==> src/rtl/mul_pkg.sv <==
// Shared definitions for the sequential multiplier: FSM state encoding and
// the step-counter width helper.
package mul_pkg;

    typedef enum logic [1:0] {
        IDLE = 2'd0,
        RUN  = 2'd1,
        DONE = 2'd2
    } state_t;

    // ceil(log2(w)) + 1 bits, enough to hold step indices 0..w-1 with headroom.
    function automatic int unsigned cnt_width(input int unsigned w);
        return $clog2(w) + 1;
    endfunction

endpackage

==> src/rtl/ripple_adder.sv <==
// Parametrised ripple-carry adder, sum only (carry-out is dropped).
module ripple_adder #(
    parameter int unsigned W = 4
) (
    input  logic [W-1:0] a,
    input  logic [W-1:0] b,
    input  logic         cin,
    output logic [W-1:0] sum_c
);

    always_comb begin : carry_chain
        logic c;
        c     = cin;
        sum_c = '0;
        for (int unsigned i = 0; i < W; i++) begin
            sum_c[i] = a[i] ^ b[i] ^ c;
            c        = (a[i] & b[i]) | (c & (a[i] ^ b[i]));
        end
    end

endmodule

==> src/rtl/seq_multiplier.sv <==
// Sequential shift-and-add multiplier, W x W -> 2W, optional signed operands,
// one W+1-bit adder reused over W cycles, valid/ready on both sides.
module seq_multiplier
    import mul_pkg::*;
#(
    parameter int unsigned W         = 8,
    parameter bit          SIGNED_EN = 1'b1
) (
    input  logic           clk,
    input  logic           rst_n,
    input  logic           in_valid,
    output logic           in_ready,
    input  logic [W-1:0]   a,
    input  logic [W-1:0]   b,
    input  logic           is_signed,
    output logic           out_valid,
    input  logic           out_ready,
    output logic [2*W-1:0] p,
    output logic           busy
);

    localparam int unsigned CW = cnt_width(W);
    localparam int unsigned PW = 2 * W;

    state_t          state;
    state_t          state_nxt;
    logic [W-1:0]    mcand;
    logic [W-1:0]    mq;
    logic [W:0]      acc_hi;
    logic            neg;
    logic [CW-1:0]   cnt;

    logic            accept_c;
    logic            last_step_c;
    logic            sgn_c;
    logic [W-1:0]    mag_a_c;
    logic [W-1:0]    mag_b_c;
    logic [W:0]      addend_c;
    logic [W:0]      sum_c;
    logic [PW-1:0]   prod_c;
    logic [PW-1:0]   prod_neg_c;
    logic            in_ready_nxt;
    logic            out_valid_nxt;
    logic            busy_nxt;

    assign accept_c    = in_valid && (state == IDLE);
    assign last_step_c = (state == RUN) && (cnt == CW'(W - 1));
    assign sgn_c       = SIGNED_EN && is_signed;

    // Operand magnitudes; -2^(W-1) negates to itself, which reads correctly as unsigned.
    always_comb begin
        mag_a_c = (sgn_c && a[W-1]) ? W'(-a) : a;
        mag_b_c = (sgn_c && b[W-1]) ? W'(-b) : b;
    end

    assign addend_c = mq[0] ? {1'b0, mcand} : '0;

    ripple_adder #(.W(W + 1)) u_step_add (
        .a     (acc_hi),
        .b     (addend_c),
        .cin   (1'b0),
        .sum_c (sum_c)
    );

    // Post-step product: {acc_hi[W-1:0], mq} after the shift equals {sum, mq[W-1:1]}.
    assign prod_c = {sum_c, mq[W-1:1]};

    ripple_adder #(.W(PW)) u_neg_add (
        .a     (~prod_c),
        .b     ({PW{1'b0}}),
        .cin   (1'b1),
        .sum_c (prod_neg_c)
    );

    always_ff @(posedge clk or negedge rst_n) begin
        if (!rst_n) state <= IDLE;
        else        state <= state_nxt;
    end

    always_comb begin
        state_nxt = state;
        case (state)
            IDLE:    if (in_valid)    state_nxt = RUN;
            RUN:     if (last_step_c) state_nxt = DONE;
            DONE:    if (out_ready)   state_nxt = IDLE;
            default:                  state_nxt = IDLE;
        endcase
    end

    // Handshake outputs are decoded from the upcoming state and registered.
    always_comb begin
        in_ready_nxt  = 1'b0;
        out_valid_nxt = 1'b0;
        busy_nxt      = 1'b0;
        case (state_nxt)
            IDLE:    in_ready_nxt = 1'b1;
            RUN:     busy_nxt     = 1'b1;
            DONE: begin
                out_valid_nxt = 1'b1;
                busy_nxt      = 1'b1;
            end
            default: in_ready_nxt = 1'b1;
        endcase
    end

    always_ff @(posedge clk or negedge rst_n) begin
        if (!rst_n) begin
            in_ready  <= 1'b1;
            out_valid <= 1'b0;
            busy      <= 1'b0;
        end else begin
            in_ready  <= in_ready_nxt;
            out_valid <= out_valid_nxt;
            busy      <= busy_nxt;
        end
    end

    always_ff @(posedge clk or negedge rst_n) begin
        if (!rst_n) begin
            mcand  <= '0;
            mq     <= '0;
            acc_hi <= '0;
            neg    <= 1'b0;
            cnt    <= '0;
            p      <= '0;
        end else if (accept_c) begin
            mcand  <= mag_a_c;
            mq     <= mag_b_c;
            neg    <= sgn_c && (a[W-1] ^ b[W-1]);
            acc_hi <= '0;
            cnt    <= '0;
        end else if (state == RUN) begin
            acc_hi <= {1'b0, sum_c[W:1]};
            mq     <= {sum_c[0], mq[W-1:1]};
            cnt    <= CW'(cnt + 1'b1);
            if (last_step_c) p <= neg ? prod_neg_c : prod_c;
        end
    end

endmodule

==> config.mk <==
export PLATFORM = ihp-sg13g2
export DESIGN_NAME = seq_multiplier
export DESIGN_NICKNAME = d
export VERILOG_FILES = /design/src/rtl/mul_pkg.sv /design/src/rtl/ripple_adder.sv /design/src/rtl/seq_multiplier.sv
export SDC_FILE = /design/constraint.sdc
export NUM_CORES = 1
export LEC_CHECK = 0
export ABC_AREA = 1
export BUFFER_PORTS_ARGS = -buffer_cell sg13g2_buf_2
export CORE_MARGIN = 20
export CORE_UTILIZATION = 55
export DETAILED_ROUTE_END_ITERATION = 8
export PLACE_DENSITY = 0.89
export RECOVER_POWER = 50
export SLEW_MARGIN = 20
export SYNTH_ARGS = -nofsm -noshare
export SYNTH_HDL_FRONTEND = slang
export SYNTH_SLANG_ARGS = --single-unit
export TNS_END_PERCENT = 20
==> constraint.sdc <==
create_clock -name clk -period 2.2 [get_ports clk]
set_input_delay 0.44 -clock clk [delete_from_list [all_inputs] [get_ports clk]]
set_output_delay 0.44 -clock clk [all_outputs]
set_load 0.05 [all_outputs]
==> run metrics, run 1 <==
status complete, no violations; IO Pins 40; mean area per synthesized cell 14.65 µm²; Detailed Route WL 8506 µm; Pleak 214.1 nW; DRT Pass-1 Iters 4; Slew HR 86.20%; Layout Skew 0.005606 ns; max-cap viol count 0; Seq/Total Area, Yosys 48.91%; Metal3 WL 3875 µm; CTS Hold Bufs 0; flip-flop and latch area 2400 µm²; post-CTS sizing 0; area of the multi-input gates 2197 µm²; max-fanout violation count 0; startpoint types register; CTS Sinks 49; clk root buf buf_4; Yosys cell types 26; final core occ 64.37%; Final setup viols 0; simple-gate portion of the synthesized area 20.74%; Via density 5.835; Area after DPL 5343 µm²; most frequent cells after synthesis nand2_1 (51), dfrbpq_1 (49), inv_1 (38); Tap Count 0; largest family of logic cells by synthesized area simple AND/OR/NAND/NOR gates; Synth Flop Type dfrbpq_1; number of diodes 0; first-pass GRT wire length 13510 µm; Area Overhead vs Synth 11.94%; Final min period 1.796 ns; clock transition at the registers of the reported paths 0.05 ns; share of cells above drive strength 1 13.72%; mux contribution to synthesized area 0.3697%; Clk Latency, worst-skew pair 0.23 ns; CTS Buffer Depth 2; Final period util 81.62%; XOR/XNOR share of the synthesized area 8.281%; CTS tree built; vias in the first global route 2386; Fin. Hold Viols 0; Die H 134.5 µm; largest area contributor in the netlist dfrbpq_1; fill cell count 460; largest net degree at the start of global routing 9; Overall Global Routing Usage 6.576%; Hold Path Class register to register; Metal2 Routed Length 4411 µm; top cell type's share of synthesized area 48.91%; final net count 417; DR vias 2340; CP Capture Type register; crit path max fanout 7; # port buffers 39; Synth Instances 335; synth top area cells dfrbpq_1 (49%), nand2_1 (7.5%), a21oi_1 (6.8%); Critical Path AT 1.91 ns; VDD IR-drop max 0.006511 V; initial antenna violation count 0; Final Max Slew Viols 0; Fmax 0.5569 GHz; gpl congestion 0.4997; Synth Cell Area 4908 µm²; flops & latches, synth 49; CP required 2.32 ns; Final WS setup 0.4043 ns; pre-CTS setup slack 0.4265 ns; post-CTS setup repair buffer count 0; top-count cell post-synth nand2_1; slew at the pin with the worst max-slew slack 0.3461 ns; antenna-violating nets left 0; Post-route DRC 0; RSZ-0062 raised after global routing no; warnings from Yosys 1; die width 134.5 µm; HPWL Detailed 6908 µm; compound-cell area share of the yosys netlist 15.38%; drt wl/cell 21.21 µm; Design Area, Final 5494 µm²; global route overflow 0; initial drt markers 115; Synth Net Count 356; Core ar. 8535 µm²; PD cells 743.0 nW/µm²; row cnt 24; Fin Setup TNS 0 ns; Metal4 WL 218 µm; Worst Setup Path Type register to register; TritonCTS Buffers 9; Initial Util 57.50%; CTS H-tree lvls 3; Die Area 18080 µm²
## kinds of logic (layout without fill, tap and decap cells)
logic type | Yosys count | after routing
xor+xnor | 28 | 28
simple gates | 124 | 124
compound gates | 81 | 81
mux | 1 | 1
buf+inv | 52 | 118
flops | 49 | 49
## power by group
| group | switching, mW | total, mW | internal [mW] |
|---|---|---|---|
| clock | 0.194 | 0.354 | 0.160 |
| combinational | 1.16 | 1.77 | 0.604 |
| sequential | 0.162 | 1.96 | 1.80 |
## cells in the final DEF, fill, tap and decap left out
cell       n
xor2_1     9
and2_1     2
nand2_2    9
inv_2      3
buf_1     30
mux2_1     1
a21oi_2    1
buf_4      9
nand3b_1   1
nand2b_1   5
a21o_1     2
nor2_1    26
a22oi_1    4
a21oi_1   37
nor2_2     1
dfrbpq_1  49
xnor2_1   19
o21ai_1   37
nor3_2     1
nor3_1     1
nand2_1   51
or2_1      2
inv_1     45
nor2b_1    4
buf_2     31
nand4_1    2
nand3_1   19
## area by class of cell
type | instances | share of cell area [%]
sequential | 49 | 43.69
clock buffer | 9 | 2.378
multi-input combinational | 234 | 39.99
clock inverter | 7 | 0.6935
timing repair buffer | 61 | 9.082
inverter | 41 | 4.161
## worst max-delay path, stage by stage (launching register included)
cell and delay (ns):
dfrbpq_1 0.20, buf_1 0.13, nand3_1 0.14, o21ai_1 0.16
xnor2_1 0.21, nand4_1 0.23, nor2_2 0.11, nand2_2 0.06
nand2_2 0.05, nand2_2 0.08, a21oi_2 0.09, nand2_2 0.07
nand3_1 0.05, nand3_1 0.08, nand2_1 0.04
## through the flow
stage,instances,hold WS (ns),total power [mW]
6_report,401,0.2942,4.082
3_5_place_dp,385,0.2856,3.748
4_1_cts,401,0.2996,4.105
3_3_place_gp,385,0.2802,3.673
2_1_floorplan,335,0.2753,3.280
5_1_grt,401,0.3203,4.316
## per-layer routing
| metal | global-route usage, % | up-vias | part of all wire, % |
|---|---|---|---|
| Metal1 | - | 1252 | - |
| Metal2 | 16.52 | 1047 | 52 |
| Metal4 | 0.07966 | 0 | 2.6 |
| Metal5 | 0 | - | 0 |
| Metal3 | 10.47 | 41 | 46 |
## final timing paths
| check | endpoint | slack, ns | depth (start not counted) | from |
|---|---|---|---|---|
| setup / recovery | p[15]$_DFFE_PN0P_ | 0.40 | 14 | mq[0]$_DFFE_PN0P_ |
| min in group asynchronous | busy$_DFF_PN0_ | 0.50 | 1 | rst_n |
| hold / removal | p[2]$_DFFE_PN0P_ | 0.29 | 2 | p[2]$_DFFE_PN0P_ |
| setup reg to reg | p[15]$_DFFE_PN0P_ | 0.40 | 14 | mq[0]$_DFFE_PN0P_ |
| hold reg to reg | p[2]$_DFFE_PN0P_ | 0.29 | 2 | p[2]$_DFFE_PN0P_ |
| max in group asynchronous | acc_hi[6]$_DFFE_PN0P_ | 1.04 | 4 | rst_n |
## sequential cells by signal, indices dropped and copies added, names as in the netlist
name,flops
mcand,8
in_ready,1
cnt,4
state,1
busy,1
mq,8
out_valid,1
acc_hi,8
p,16
neg,1
Power figures use the tool's default switching activity.
==> run 2: changes to the inputs <==
--- a/config.mk
+++ b/config.mk
@@ -8,9 +8,9 @@
 export ABC_AREA = 1
 export BUFFER_PORTS_ARGS = -buffer_cell sg13g2_buf_2
 export CORE_MARGIN = 20
-export CORE_UTILIZATION = 55
+export CORE_UTILIZATION = 52
 export DETAILED_ROUTE_END_ITERATION = 8
-export PLACE_DENSITY = 0.89
+export PLACE_DENSITY = 0.88
 export RECOVER_POWER = 50
 export SLEW_MARGIN = 20
 export SYNTH_ARGS = -nofsm -noshare
==> constraint.sdc (replaced) <==
create_clock -name clk -period 1.47 [get_ports clk]
set_input_delay 0.294 -clock clk [delete_from_list [all_inputs] [get_ports clk]]
set_output_delay 0.294 -clock clk [all_outputs]
set_load 0.05 [all_outputs]
==> run 2 against run 1 <==
  * The run now ends with setup timing unresolved
  * Critical path type unchanged
  * Sequential cell count did not move
  * Cell area increased by 7.2%
  * Power grew 63%
  * Clock skew grew 0.0061 ns
  * Die area grew 4.0%
  * Routed wire length up 14%
  * Worst setup slack worse by 0.57 ns
  * Final cell count grew 10%
  * Sequential share of layout area shrank 2.9 points
  * Largest power group is now combinational cells
==> run metrics, run 2 (same netlist as run 1, synthesis figures left out) <==
TritonCTS Buffers 9 (unchanged); status finished with violations (was complete, no violations); Critical Path AT 1.76 ns (was 1.91 ns); Initial Util 55.80% (was 57.50%); power share of the sequential group 44.3% (was 48.0%); most frequent cells in the layout buf_1 (65), dfrbpq_1 (47), inv_1 (45), nand2_1 (39) (was nand2_1 (51), dfrbpq_1 (49), inv_1 (45), o21ai_1 (37), a21oi_1 (37)); failing checks setup timing; Clk Latency, worst-skew pair 0.24 ns (was 0.23 ns); power share of the clock group 8.2% (was 8.7%); Pleak 211.3 nW (was 214.1 nW); Fin. Hold Viols 0 (unchanged); global route overflow 0 (unchanged); CP Capture Type register (unchanged); die width 137.2 µm (was 134.5 µm); Layout Skew 0.01170 ns (was 0.005606 ns); Non-Filler Instances 443 (was 401); Worst Setup Path Type register to register (unchanged); number of diodes 0 (unchanged); Fin Setup TNS -0.7083 ns (was 0 ns); overall power 6.667 mW (was 4.082 mW); Final WS setup -0.1614 ns (was 0.4043 ns); Overall Global Routing Usage 7.274% (was 6.576%); sw power 2.514 mW (was 1.518 mW); final net count 459 (was 417); Tap Count 0 (unchanged); DR vias 2543 (was 2340); CTS H-tree lvls 3 (unchanged); Area Overhead vs Synth 20.04% (was 11.94%); Die Area 18810 µm² (was 18080 µm²); max reg flops 16 (unchanged); startpoint types register (unchanged); CTS tree built (unchanged); crit path max fanout 6 (was 7); clk root buf buf_4 (unchanged); CTS Buffer Depth 2 (unchanged); max-cap viol count 0 (unchanged); vias in the first global route 2671 (was 2386); placed cell count 416 (was 385); Fmax 0.6130 GHz (was 0.5569 GHz); RSZ-0062 raised after global routing yes (was no); max-fanout violation count 0 (unchanged); antenna-violating nets left 0 (unchanged); gpl congestion 0.5192 (was 0.4997); leading cell type in the layout, fill and taps excluded buf_1 (was nand2_1); CP required 1.60 ns (was 2.32 ns); Via density 5.740 (was 5.835); Final min period 1.631 ns (was 1.796 ns); largest net degree at the start of global routing 9 (unchanged); DRT Pass-1 Iters 4 (unchanged); # port buffers 39 (unchanged); initial drt markers 170 (was 115); share of cells above drive strength 1 17.38% (was 13.72%); Core ar. 8796 µm² (was 8535 µm²); PD cells 1132 nW/µm² (was 743.0 nW/µm²); Detailed Route WL 9702 µm (was 8506 µm); Comb pwr share 47.6% (was 43.3%); sw frac 37.70% (was 37.19%); Hold Path Class primary input to register (was register to register); Slew HR 91.19% (was 86.20%); VDD IR-drop max 0.01108 V (was 0.006511 V); CTS Sinks 49 (unchanged); Final setup viols 6 (was 0); Final Max Slew Viols 0 (unchanged); initial antenna violation count 0 (unchanged); Die H 137.2 µm (was 134.5 µm); register bank with the most flops p (unchanged); clock transition at the registers of the reported paths 0.06 ns (was 0.05 ns); Post-route DRC 0 (unchanged); Cell Int Power 4.153 mW (was 2.564 mW); slew at the pin with the worst max-slew slack 0.2208 ns (was 0.3461 ns); IO Pins 40 (unchanged); row cnt 24 (unchanged); HPWL Detailed 7363 µm (was 6908 µm); drt wl/cell 21.90 µm (was 21.21 µm); first-pass GRT wire length 15800 µm (was 13510 µm); Final period util 111.0% (was 81.62%)
==> run 2: cell types whose count changed in the layout (fill, tap and decap cells not counted), moves of 5 or more <==
cell / before / now
buf_2: 31 / 36
buf_1: 30 / 65
nand2_1: 51 / 39
nand2_2: 9 / 21
==> run 2: per-stage QoR <==
stage / hold slack [ns] / util, % / setup WS [ns] / area (µm²)
after floorplan: 0.2753 / - / 0.01762 / 4908
after global placement: 0.2796 / 63.33 / 0.005613 / 5570
after detailed placement: 0.2823 / 63.33 / -0.1208 / 5570
after CTS: 0.2114 / 66.36 / -0.01234 / 5837
after global routing: 0.2136 / 66.98 / -0.2786 / 5891
final: 0.2194 / 66.98 / -0.1614 / 5891
==> run 2: timing repair <==
action / 4_1_cts / 5_1_grt
pin swaps: 3 / 6
gates resized for setup: 7 / 13
cloned: 0 / 0
hold buffers: 0 / 0
setup buffers: 9 / 3
endpoints found under the setup margin: 5 / 9
==> run 2: worst paths after layout <==
| path | startpoint | to | slack, ns | depth (start not counted) |
|---|---|---|---|---|
| max | mq[0]$_DFFE_PN0P_ | p[15]$_DFFE_PN0P_ | -0.16 | 15 |
| min | out_ready | out_valid$_DFF_PN0_ | 0.22 | 2 |
| max reg2reg | mq[0]$_DFFE_PN0P_ | p[15]$_DFFE_PN0P_ | -0.16 | 15 |
| min reg2reg | p[7]$_DFFE_PN0P_ | p[7]$_DFFE_PN0P_ | 0.29 | 2 |
| max in group asynchronous | rst_n | p[1]$_DFFE_PN0P_ | 0.61 | 3 |
| min in group asynchronous | rst_n | mcand[5]$_DFFE_PN0P_ | 0.33 | 1 |
==> run 2: layer usage <==
metal	wire (µm)	GRT usage [%]	vias to the layer above	part of all wire [%]
Metal1	-	-	1340	-
Metal2	4807	17.87	1118	50
Metal3	4403	11.68	85	45
Metal4	491	0.3426	0	5.1
Metal5	0	0	-	0
==> run 2: power groups by stage <==
stage,sequential (mW),clock (mW),combinational [mW]
2_1_floorplan,3.26,0,1.65
3_3_place_gp,2.94,0,2.79
3_5_place_dp,2.96,0,2.89
4_1_cts,2.95,0.558,2.98
5_1_grt,3.00,0.615,3.50
6_report,2.95,0.545,3.17
==> run 2: cell type report <==
type,instances,area (µm²)
multi-input cells,234,2244
inverters,41,228.6
flip-flops and latches,49,2404
fillers,454,2905
clock inverters,7,38.10
repair buffers,103,845.5
clock buffers,9,130.6
==> run 2: worst max-delay path, stage by stage (launching register included) <==
cell and delay [ns]:
dfrbpq_2 0.22, buf_1 0.09, nand3_1 0.13, nor2b_2 0.13
buf_1 0.08, xnor2_1 0.10, nand4_1 0.17, nor2_2 0.11
nand2_2 0.06, nand2_2 0.04, nand2_2 0.06, a21oi_2 0.08
nand2_2 0.08, nand3_1 0.06, nand3_1 0.07, nand2_1 0.04
==> run 3: changes to the inputs <==
--- a/config.mk
+++ b/config.mk
@@ -12,6 +12,7 @@
 export DETAILED_ROUTE_END_ITERATION = 8
 export PLACE_DENSITY = 0.88
 export RECOVER_POWER = 50
+export REMOVE_ABC_BUFFERS = 1
 export SLEW_MARGIN = 20
 export SYNTH_ARGS = -nofsm -noshare
 export SYNTH_HDL_FRONTEND = slang
==> run 3 against run 2 <==
  * The run still ends with setup timing unresolved
  * Cell area is essentially flat
  * Die area is the same
  * Power shrank 2.0%
==> run metrics, run 3 (same netlist as run 1, synthesis figures left out) <==
slew at the pin with the worst max-slew slack 0.2487 ns (was 0.2208 ns); max-cap viol count 0 (unchanged); Die H 137.2 µm (unchanged); Worst Hold Margin 0.2455 ns (was 0.2194 ns); Final setup viols 3 (was 6); Core ar. 8796 µm² (unchanged); startpoint types register (unchanged); Top Family by Delay on Critical Path simple AND/OR/NAND/NOR gates (unchanged); DR vias 2513 (was 2543); row cnt 24 (unchanged); Tap Count 0 (unchanged); global route overflow 0 (unchanged); number of diodes 0 (unchanged); Pleak 213.4 nW (was 211.3 nW); register bank with the most flops p (unchanged); CTS tree built (unchanged); worst hold stages 3 (was 2); internal reg-to-reg setup slack -0.06 ns (was -0.16 ns); IO Pins 40 (unchanged); Worst R2R Path Depth 15 (unchanged); Clk Latency, worst-skew pair 0.23 ns (was 0.24 ns); failing checks setup timing (unchanged); HPWL Detailed 7341 µm (was 7363 µm); Area Overhead vs Synth 19.93% (was 20.04%); crit path max fanout 8 (was 6); Hold Startpoint b[7] (was out_ready); FF-to-FF Start mq[0]$_DFFE_PN0P_ (unchanged); area of the multi-input gates 2248 µm² (was 2244 µm²); share of cells above drive strength 1 17.34% (was 17.38%); clock transition at the registers of the reported paths 0.05 ns (was 0.06 ns); gpl congestion 0.5056 (was 0.5192); CP bufs+invs 2 (unchanged); Fmax 0.6554 GHz (was 0.6130 GHz); Detailed Route WL 9228 µm (was 9702 µm); pre-CTS setup slack -0.1381 ns (was -0.1208 ns); initial drt markers 130 (was 170); slowest CP cell dfrbpq_2 (unchanged); status finished with violations (unchanged); r2r endpoint p[15]$_DFFE_PN0P_ (unchanged); largest net degree at the start of global routing 9 (unchanged); Worst Setup Path Type register to register (unchanged); Area after DPL 5605 µm² (was 5570 µm²); WHS Endpoint mq[7]$_DFFE_PN0P_ (was out_valid$_DFF_PN0_); most frequent cells in the layout buf_1 (66), dfrbpq_1 (48), inv_1 (45), nand2_1 (39) (was buf_1 (65), dfrbpq_1 (47), inv_1 (45), nand2_1 (39)); RSZ-0062 raised after global routing yes (unchanged); critical path's largest stage delay 0.22 ns (about the same); Initial Util 55.80% (unchanged); die width 137.2 µm (unchanged); Design Area, Final 5886 µm² (was 5891 µm²); CTS Sinks 49 (unchanged); most used cell, CP nand2_2 (unchanged); VDD IR-drop max 0.01489 V (was 0.01108 V); Overall Global Routing Usage 6.837% (was 7.274%); Final period util 103.8% (was 111.0%); Critical Path AT 1.64 ns (was 1.76 ns); CTS Buffer Depth 2 (unchanged); leading cell type in the layout, fill and taps excluded buf_1 (unchanged); first-pass GRT wire length 14810 µm (was 15800 µm); final core occ 66.91% (was 66.98%); max-fanout violation count 0 (unchanged); Slew HR 90.08% (was 91.19%); TritonCTS Buffers 9 (unchanged); flip-flop and latch area 2402 µm² (was 2404 µm²); Layout Skew 0.006719 ns (was 0.01170 ns); CP required 1.58 ns (was 1.60 ns); CTS H-tree lvls 3 (unchanged); DRT Pass-1 Iters 4 (unchanged); # port buffers 39 (unchanged); overall power 6.534 mW (was 6.667 mW); drt wl/cell 20.78 µm (was 21.90 µm); vias in the first global route 2535 (was 2671); worst-path cell chain buf_8 > nand3_1 > o21ai_1 > buf_1 > xnor2_1 > nand4_1 > nor2_2 > nand2_2 > nand2_2 > nand2_2 > a21oi_2 > nand2_2 > nand3_1 > nand3_1 > nand2_1 (was buf_1 > nand3_1 > nor2b_2 > buf_1 > xnor2_1 > nand4_1 > nor2_2 > nand2_2 > nand2_2 > nand2_2 > a21oi_2 > nand2_2 > nand3_1 > nand3_1 > nand2_1); fill cell count 436 (was 454); antenna-violating nets left 0 (unchanged); final net count 460 (was 459); Fin. Hold Viols 0 (unchanged); Final WS setup -0.05578 ns (was -0.1614 ns); max reg flops 16 (unchanged); initial antenna violation count 0 (unchanged); Critical Path Stages 15 (unchanged); PD cells 1110 nW/µm² (was 1132 nW/µm²); Final min period 1.526 ns (was 1.631 ns); Hold Path Class primary input to register (unchanged); Final Max Slew Viols 0 (unchanged); Via density 5.660 (was 5.740); Post-route DRC 0 (unchanged); CP Capture Type register (unchanged); Die Area 18810 µm² (unchanged); clk root buf buf_4 (unchanged)
## run 3: changes by cell type in the layout (fill, tap and decap cells not counted), sizes merged
cell / change
buf: +1
## run 3: worst max-delay path by stage
stage,from,end,slack [ns]
after global placement,mq[0]$_DFFE_PN0P_,p[15]$_DFFE_PN0P_,-0.00004
after detailed placement,mq[0]$_DFFE_PN0P_,p[15]$_DFFE_PN0P_,-0.14
final,mq[0]$_DFFE_PN0P_,p[15]$_DFFE_PN0P_,-0.06
after floorplan,out_valid$_DFF_PN0_,mq[2]$_DFFE_PN0P_,-0.19
after CTS,mq[0]$_DFFE_PN0P_,p[15]$_DFFE_PN0P_,-0.01
after global routing,mq[0]$_DFFE_PN0P_,p[15]$_DFFE_PN0P_,-0.22
## run 3: final cells by class
type / instances / share of cell area, %
sequential: 49 / 40.81
clock inverter: 7 / 0.6473
timing repair buffer: 104 / 14.24
clock buffer: 9 / 2.219
inverter: 41 / 3.884
multi-input combinational: 234 / 38.19
## run 3: power breakdown
part,switching [mW],total [mW],internal (mW)
sequential,0.252,2.95,2.70
combinational,1.90,3.06,1.17
clock,0.282,0.522,0.240
## run 3: tightest hold or removal path, cell delays in order
cell and delay (ns):
buf_2 0.07, nand3_1 0.04, nand2_1 0.04
## run 3: through the flow
stage,setup TNS [ns],cells
global route,-0.9311,444
CTS,-0.01142,442
global placement,-0.00004319,419
detailed placement,-0.4612,419
floorplan,-1.315,324
finish,-0.09449,444
## run 3: per-layer routing
layer   global-route usage [%]  vias to the layer above  wire length, µm
Metal4                       0                        0              264
Metal3                   10.72                       48             4079
Metal1                       -                     1343                -
Metal2                   17.45                     1122             4883
Metal5                       0                        -                0
## run 3: timing repair
action,in CTS,in global routing
pin swaps,4,1
setup buffers,7,2
endpoints found under the setup margin,6,10
resized for setup,8,10
hold buffers,0,0
